`src/rtl/canny_win_ctrl.sv`:
```
// canny_win_ctrl
// Sequencer for the Canny 3x3 window generator (two-tap line buffer plus a
// 3x3 register matrix). It follows the raster position of the incoming pixel
// stream, gates the line-buffer shift enable, flags the cycles in which the
// matrix holds a complete interior window, and reports the window centre.
// Mid-line stream gaps are trapped in an error state. A one-cycle pulse marks
// the end of the frame.
//
// Ports:
//   clk        system clock
//   rst        synchronous active-high reset
//   start      one-cycle pulse that arms a new frame (from IDLE or ERR)
//   din_vld    source pixel valid
//   shift_en   combinational line-buffer/matrix enable (accepted pixel)
//   busy       registered, high while priming or running
//   win_vld    registered, matrix holds a complete interior window
//   win_row    registered centre row of the current window
//   win_col    registered centre column of the current window
//   frame_done registered one-cycle pulse after the last pixel
//   line_err   registered sticky flag, din_vld dropped mid-line
module canny_win_ctrl #(
  parameter int IMG_W = 1024,
  parameter int IMG_H = 768,
  parameter int CW    = $clog2(IMG_W),
  parameter int RW    = $clog2(IMG_H)
) (
  input  logic          clk,
  input  logic          rst,
  input  logic          start,
  input  logic          din_vld,
  output logic          shift_en,
  output logic          busy,
  output logic          win_vld,
  output logic [RW-1:0] win_row,
  output logic [CW-1:0] win_col,
  output logic          frame_done,
  output logic          line_err
);

  typedef enum logic [2:0] {
    S_IDLE,
    S_PRIME,
    S_RUN,
    S_DONE,
    S_ERR
  } state_t;

  localparam logic [CW-1:0] COL_LAST   = CW'(IMG_W - 1);
  localparam logic [RW-1:0] ROW_LAST   = RW'(IMG_H - 1);
  localparam logic [RW-1:0] ROW_PRIMED = RW'(1);
  localparam logic [RW-1:0] ROW_TWO    = RW'(2);
  localparam logic [CW-1:0] COL_TWO    = CW'(2);

  state_t        state_q, state_d;
  logic [RW-1:0] row_q, row_d;
  logic [CW-1:0] col_q, col_d;
  logic          win_vld_q, win_vld_d;
  logic [RW-1:0] win_row_q, win_row_d;
  logic [CW-1:0] win_col_q, win_col_d;
  logic          frame_done_q, frame_done_d;
  logic          line_err_q, line_err_d;
  logic          busy_q, busy_d;
  logic          accept;

  // A pixel is consumed only while the sequencer is priming or running. The
  // same signal clocks the line buffer, so it must stay combinational to line
  // up with the pixel that is being accepted.
  always_comb begin
    accept = din_vld & ((state_q == S_PRIME) | (state_q == S_RUN));
  end

  assign shift_en   = accept;
  assign busy       = busy_q;
  assign win_vld    = win_vld_q;
  assign win_row    = win_row_q;
  assign win_col    = win_col_q;
  assign frame_done = frame_done_q;
  assign line_err   = line_err_q;

  // Next-state and next-output logic. The raster counters move only on
  // accepted pixels. A pixel at (r,c) with r>=2 and c>=2 completes the window
  // centred at (r-1,c-1), and the matrix shows it on the following cycle.
  // While a line is partly received (col != 0), a missing pixel would shift
  // stale data into the free-running matrix, so the frame is abandoned into
  // ERR. A gap at col 0 (between lines) is harmless.
  always_comb begin
    state_d      = state_q;
    row_d        = row_q;
    col_d        = col_q;
    win_vld_d    = 1'b0;
    win_row_d    = win_row_q;
    win_col_d    = win_col_q;
    frame_done_d = 1'b0;
    line_err_d   = line_err_q;

    case (state_q)
      S_IDLE: begin
        if (start) begin
          state_d = S_PRIME;
          row_d   = '0;
          col_d   = '0;
        end
      end

      S_PRIME, S_RUN: begin
        if (accept) begin
          if ((row_q >= ROW_TWO) && (col_q >= COL_TWO)) begin
            win_vld_d = 1'b1;
            win_row_d = row_q - RW'(1);
            win_col_d = col_q - CW'(1);
          end
          if (col_q == COL_LAST) begin
            col_d = '0;
            row_d = row_q + RW'(1);
          end else begin
            col_d = col_q + CW'(1);
          end
          if ((state_q == S_PRIME) && (row_q == ROW_PRIMED) && (col_q == COL_LAST)) begin
            state_d = S_RUN;
          end
          // Clearing the row here avoids overflowing a counter whose width
          // exactly fits IMG_H rows.
          if ((state_q == S_RUN) && (row_q == ROW_LAST) && (col_q == COL_LAST)) begin
            state_d      = S_DONE;
            frame_done_d = 1'b1;
            row_d        = '0;
          end
        end else if (col_q != '0) begin
          state_d    = S_ERR;
          line_err_d = 1'b1;
        end
      end

      S_DONE: begin
        state_d = S_IDLE;
      end

      S_ERR: begin
        if (start) begin
          state_d    = S_PRIME;
          line_err_d = 1'b0;
          row_d      = '0;
          col_d      = '0;
        end
      end

      default: begin
        state_d = S_IDLE;
      end
    endcase

    busy_d = (state_d == S_PRIME) | (state_d == S_RUN);
  end

  // State and output registers. Reset takes effect on the clock edge, so a
  // frame in progress is abandoned immediately.
  always_ff @(posedge clk) begin
    if (rst) begin
      state_q      <= S_IDLE;
      row_q        <= '0;
      col_q        <= '0;
      win_vld_q    <= 1'b0;
      win_row_q    <= '0;
      win_col_q    <= '0;
      frame_done_q <= 1'b0;
      line_err_q   <= 1'b0;
      busy_q       <= 1'b0;
    end else begin
      state_q      <= state_d;
      row_q        <= row_d;
      col_q        <= col_d;
      win_vld_q    <= win_vld_d;
      win_row_q    <= win_row_d;
      win_col_q    <= win_col_d;
      frame_done_q <= frame_done_d;
      line_err_q   <= line_err_d;
      busy_q       <= busy_d;
    end
  end

endmodule

```
`config.mk`:
```
export PLATFORM = ihp-sg13g2
export DESIGN_NAME = canny_win_ctrl
export DESIGN_NICKNAME = d
export VERILOG_FILES = /design/src/rtl/canny_win_ctrl.sv
export SDC_FILE = /design/constraint.sdc
export NUM_CORES = 1
export LEC_CHECK = 0
export ABC_CLOCK_PERIOD_IN_PS = 3100
export BUFFER_PORTS_ARGS = -buffer_cell sg13g2_buf_2
export CORE_MARGIN = 24
export CORE_UTILIZATION = 60
export CTS_BUF_LIST = sg13g2_buf_4
export DETAILED_ROUTE_END_ITERATION = 12
export GPL_TIMING_DRIVEN = 0
export PLACE_DENSITY = 0.81
export SLEW_MARGIN = 20
export SYNTH_ARGS = -nofsm -noshare
export SYNTH_HDL_FRONTEND = slang
export SYNTH_SLANG_ARGS = --single-unit
```
`constraint.sdc`:
```
create_clock -name clk -period 3.1 [get_ports clk]
set_input_delay 0.155 -clock clk [delete_from_list [all_inputs] [get_ports clk]]
set_output_delay 0.155 -clock clk [all_outputs]
set_load 0.1 [all_outputs]
```
=== Word-level counts from Yosys, hierarchy flattened ===
Cells that the tools add are included.

* Register bits: 47
* Bits of input ports: 4
* Word-level logic and storage cells: 70
* Output and inout bits: 25

* Order comparisons: 2
* Mux-type cells: 20
* $add $sub $neg: 4
* Reduce and logical (&&, ||, !) cells: 16
* Equal/unequal tests: 14
* Bitwise gates (word level): 5

{| class="wikitable"
|+ Operators with widths
! operator !! count
|-
| 10-bit 2-to-1 mux || 6
|-
| 10-bit case mux with 2 select lines || 2
|-
| 10-bit by 1-bit adder with 10-bit output, second input constant || 2
|-
| 10-bit equality test, second input constant || 2
|-
| 10-bit by 2-bit >= comparator with 1-bit output, second input constant || 2
|-
| 10-bit by 1-bit subtractor with 10-bit output, second input constant || 2
|-
| 3-bit 2-to-1 mux || 5
|-
| 10-bit by 1-bit equality test with 1-bit output, second input constant || 1
|-
| 10-bit nonzero test || 1
|-
| 2-bit inequality test, second input constant || 4
|-
| 4-bit AND reduction || 2
|-
| 3-bit by 1-bit equality test with 1-bit output, second input constant || 2
|-
| 3-bit by 2-bit equality test with 1-bit output, second input constant || 2
|-
| 3-bit case mux with 2 select lines || 1
|-
| 3-bit AND reduction || 2
|-
| 1-bit logical AND || 5
|-
| 1-bit 2-to-1 mux || 5
|-
| 2-bit nonzero test || 2
|-
| 2-bit OR reduction || 2
|-
| 3-bit equality test, second input constant || 1
|-
| 3-bit zero test || 1
|-
| 3-bit inequality test, second input constant || 1
|-
| 3-bit OR reduction || 1
|-
| 2-bit by 1-bit inequality test with 1-bit output, second input constant || 1
|-
| other kinds (4) || 6
|}

=== Longest topological paths before layout ===
* Depth in word-level cells: 9
* Depth in mapped cells: 8
* Mapped depth without buffers: 5

=== Least setup slack after synthesis ===
Ideal clock, no wire load.

* Path kind: reg2reg
* Start: reg state_q[0]
* End: reg row_q[8]
* Arrival time: 1.200 ns
* Buffers on the path: 0
* Data required time: 2.961 ns
* Path slack: 1.761 ns
* Stages on the path, launching flop included: 6
* Path through: dfrbpq_1 -> xor2_1 -> nand2_1 -> inv_1 -> nand3_1 -> a221oi_1

* Elaborated cells between the ends (all ways): 18
* Classes of those cells: eq/ne (6); mux (3); bitwise (2); reduce/logical (7)

{| class="wikitable"
|+ RTL lines
! item !! line !! text
|-
| start, declared || 54 || <nowiki>state_t state_q, state_d;</nowiki>
|-
| start signal, assigned || 169 || <nowiki>state_q <= state_d;</nowiki>
|-
| 3-bit by 1-bit equality test with 1-bit output / 3-bit by 2-bit equality test with 1-bit output (equally long branches) || 69 || <nowiki>accept = din_vld & ((state_q == S_PRIME) | (state_q == S_RUN));</nowiki>
|-
| 1-bit OR (*) || 69 ||
|-
| 1-bit AND (*) || 69 ||
|-
| named net shift_en || 31 || <nowiki>output logic shift_en,</nowiki>
|-
| 2-bit inequality test (no line) (*) || - ||
|-
| 4-bit AND reduction (no line) (*) || - ||
|-
| end signal, assigned || 170 || <nowiki>row_q <= row_d;</nowiki>
|-
| end, declared || 55 || <nowiki>logic [RW-1:0] row_q, row_d;</nowiki>
|}

Mark *: on every way through the listed nets, which the timed path passes. The rest lies on a longest branch. The select of a mux whose other input is x is not followed.
A chain may end at the register's enable or synchronous reset.

=== Worst setup path after layout ===
* Start: reg col_q[4]
* End: reg row_q[7]

* Word-level cells in the longest chain between the ends: 5
* Elaborated cells between the ends (all ways): 7
* Classes of those cells: eq/ne (2); mux (3); reduce/logical (2)

{| class="wikitable"
|+ Ends and longest elaborated chain
! item !! line !! text
|-
| start, declared || 56 || <nowiki>logic [CW-1:0] col_q, col_d;</nowiki>
|-
| start signal, assigned || 171 || <nowiki>col_q <= col_d;</nowiki>
|-
| 10-bit equality test (*) || 112, 123 ||
|-
| 1-bit logical AND || 123 || <nowiki>if ((state_q == S_RUN) && (row_q == ROW_LAST) && (col_q == COL_LAST)) begin</nowiki>
|-
| 10-bit 2-to-1 mux || 123 ||
|-
| 10-bit 2-to-1 mux || 106 || <nowiki>if (accept) begin</nowiki>
|-
| 10-bit case mux with 2 select lines || 96 || <nowiki>case (state_q)</nowiki>
|}

Every way passes the cells marked *; elsewhere a longest branch is shown, timed or not. The select of a mux whose other input is x is not followed.

==> summary.txt <==
Clock network
  • Clock transition at path regs: 50 ps
  • CTS Hold Bufs: 0
  • Clock tree buffer depth: 2
  • CTS tree: built
  • Root Driver: buf_4
  • # H-tree levels: 3
  • Num CTS Buffers: 9
  • Clk Latency, worst-skew pair: around 230 ps
  • Clock Sink Count: 47
  • Post-CTS Setup Bufs: 0
  • Post-CTS sizing: 0

Min path
  • Type of the tightest min-delay check: in -> reg

Placed design
  • Dpl ws: 1462 ps
  • Port Buf Inserts: 28
  • Detailed Place HPWL: around 7.2 mm
  • RePlAce Congestion: 0.4924
  • Placed cells: ~390
  • Post-DP Area: between 5000 and 6000 µm²

Logic synthesis
  • XOR/XNOR Fraction of Synth Area: 3.986%
  • Post-synthesis mux area share: 0%
  • Synth Flop Type: dfrbpq_1
  • Simple-gate share of the synthesized area: 33.08%
  • Register area share after synthesis: 48.64%
  • Yosys warns: 1
  • Syn_area_per_cell: around 16 µm²
  • Synthesized area: 4734 µm²
  • Yosys cell types: 34
  • Largest family of logic cells by synthesized area: simple AND/OR/NAND/NOR gates
  • Syn Inst Count: 300
  • Area fraction in compound gates after synthesis: 8.546%
  • Register bit total from synthesis: 47

Die
  • Die Y: 136.8 µm
  • Die area: 18720 µm²
  • Core Region: 7385 µm²
  • Die width: 136.8 µm
  • Initial Util: 64.10%
  • Tapcell Cnt: 0
  • Ports: 29
  • Num rows: 22

GRT
  • Initial antenna violation count: 0
  • Total gr overflow: 0
  • GRT Total Usage: approximately 6.5%
  • Global-route wire length before repair: 14.27 mm
  • Number of global-route vias before repair: 2335
  • Largest net degree at the start of global routing: 9

Routing
  • Detailed-route wire length per cell: 22.49 µm
  • DRC: 0
  • Via count: 2367
  • Drt via density: 5.962
  • Total Wirelength: around 9 mm
  • Post-route ant nets: 0
  • DR pass1 iterations: 4
  • DR iter-0 viols: 194

Layout
  • Area growth from synthesis to layout: 17.29%
  • Antenna cells: 0
  • Share of cells above drive strength 1: 13.10%
  • Design area: around 5600 µm²
  • NumNets Final: roughly 400
  • Fill cells: 371
  • Non-Filler Instances: about 400

Timing
  • Post-route setup slack: 1442 ps
  • Fin crit share: between 50% and 60%
  • Hold Violations, Final: 0
  • Post-Route Skew: 5.536 ps
  • Worst Tran Pin Value: 478.6 ps
  • Slew Viols, Final: 0
  • Crit path time final: 1658 ps
  • Max-fanout violation count: 0
  • Setup_tns: 0 ps
  • Endpoints failing setup: 0
  • RSZ-0062 raised after global routing: false
  • Slew margin rel.: between 80% and 90%
  • Fmax: 603.1 MHz

Power
  • VDD IR max: ~1.3 mV
  • Cell leakage power: around 130 nW
  • Pwr Density: 201.6 nW/µm²

Setup path
  • Critical path arrival: approximately 1800 ps
  • Worst Setup Path Type: reg -> reg
  • Crit path from: col_q[4]$_SDFFE_PP0P_
  • Required time of the critical path: 3200 ps
  • Crit path capture type: flop
  • Max FO, Critical Path: 8
  • Reg2Reg Setup Slack: 1440 ps
  • Critical path launch point type: flop
  • End of the critical path: row_q[7]$_SDFFE_PP0P_
  • R2r worst-path depth: 10
  • Launch point of the worst reg-to-reg path: col_q[4]$_SDFFE_PP0P_
  • R2R Path End: row_q[7]$_SDFFE_PP0P_

Run
  • Number of max-cap violations: 0

Outcome
  • Status: complete, no violations
[per-stage QoR]
| stage | hold slack [ps] | utilization, % | power, W |
|---|---|---|---|
| finish | 154.4 | 75.18 | 0.001120 |
| global route | 152.8 | 75.18 | 0.001149 |
| CTS | 145.9 | 75.18 | 0.001123 |
| detailed placement | 288.5 | 73.34 | 0.0008922 |
| global placement | 282.7 | 72.06 | 0.0008878 |
| floorplan | 292.1 | - | 0.0008749 |
[worst min path at each step]
stage	cells past startpoint	endpoint	from
floorplan	2	col_q[9]$_SDFFE_PP0P_	col_q[9]$_SDFFE_PP0P_
global placement	2	win_col[9]$_SDFFE_PP0P_	win_col[9]$_SDFFE_PP0P_
detailed placement	2	win_row[1]$_SDFFE_PP0P_	win_row[1]$_SDFFE_PP0P_
CTS	3	state_q[2]$_SDFF_PP0_	start
global route	3	state_q[2]$_SDFF_PP0_	start
finish	3	state_q[2]$_SDFF_PP0_	start
[cells in the mapped netlist (3+ instances only)]
library cell | n | area (µm²)
nor2_1 | 52 | 377.4
dfrbpq_1 | 47 | 2302
nor3_1 | 38 | 344.7
a21oi_1 | 20 | 181.4
o21ai_1 | 16 | 145.2
nand2_1 | 15 | 108.9
inv_1 | 10 | 54.43
nand2b_1 | 9 | 81.65
nand4_1 | 8 | 87.09
and3_1 | 7 | 88.91
nor2b_1 | 7 | 63.50
xnor2_1 | 7 | 101.6
buf_1 | 6 | 43.55
nand3_1 | 6 | 54.43
xor2_1 | 6 | 87.09
and2_1 | 5 | 45.36
buf_2 | 5 | 45.36
nand3b_1 | 5 | 63.50
or3_1 | 5 | 63.50
nor4_1 | 4 | 43.55
a221oi_1 | 3 | 43.55
[final cells by class]
class	instances	area (µm²)	share of cell area, %
Sequential cell	47	2302	41.47
Clock buffer	9	130.6	2.353
Buffer	16	210.5	3.791
Timing Repair Buffer	41	348.4	6.275
Tie cell	47	341.1	6.144
Inverter	10	54.43	0.9804
Clock inverter	1	5.443	0.09804
Multi-Input combinational cell	226	2159	38.89
[layout by cell type, fill, tap and decap left out, drive strengths merged, types with 5 or more instances in the layout]
cell type,count
buf,66
nor2,53
dfrbpq,47
tiehi,47
nor3,38
a21oi,20
o21ai,16
nand2,15
inv,11
nand2b,9
nand4,8
nor2b,7
xnor2,7
and3,7
xor2,6
nand3,6
and2,5
or3,5
nand3b,5
nor4,5
[power by group]
part	internal [W]	total, W	switching, W
logic	0.0000163	0.0000591	0.0000428
clock network	0.000108	0.000237	0.000129
registers	0.000821	0.000823	0.00000206
[kinds of logic after synthesis]
group	count (synthesis)
AOI/OAI and AO/OA	42
xor gates and xnor gates	13
buffers and inverters	26
DFF	47
other	1
and+or+nand+nor	171
[layer usage]
layer / wire length, µm / vias to the layer above / track usage (%)
Metal5: 20 / - / 0
Metal4: 376 / 4 / 0
Metal2: 4265 / 1058 / 15.48
Metal1: - / 1232 / -
Metal3: 4266 / 73 / 11.07
[state kept, by name, indices dropped and copies added, names as in the netlist]
name	cells
busy	1
frame_done	1
col_q	10
win_col	10
row_q	10
win_row	10
win_vld	1
line_err	1
state_q	3
[worst max-delay path: stages, from the launching register on]
cell and delay, ps:
dfrbpq_1 230, buf_16 100, buf_1 160, and4_2 230, nand4_1 120, buf_4 120
a21o_1 120, buf_2 90, buf_1 150, o21ai_1 120, a21oi_1 80
(Power assumes the default switching activity.)
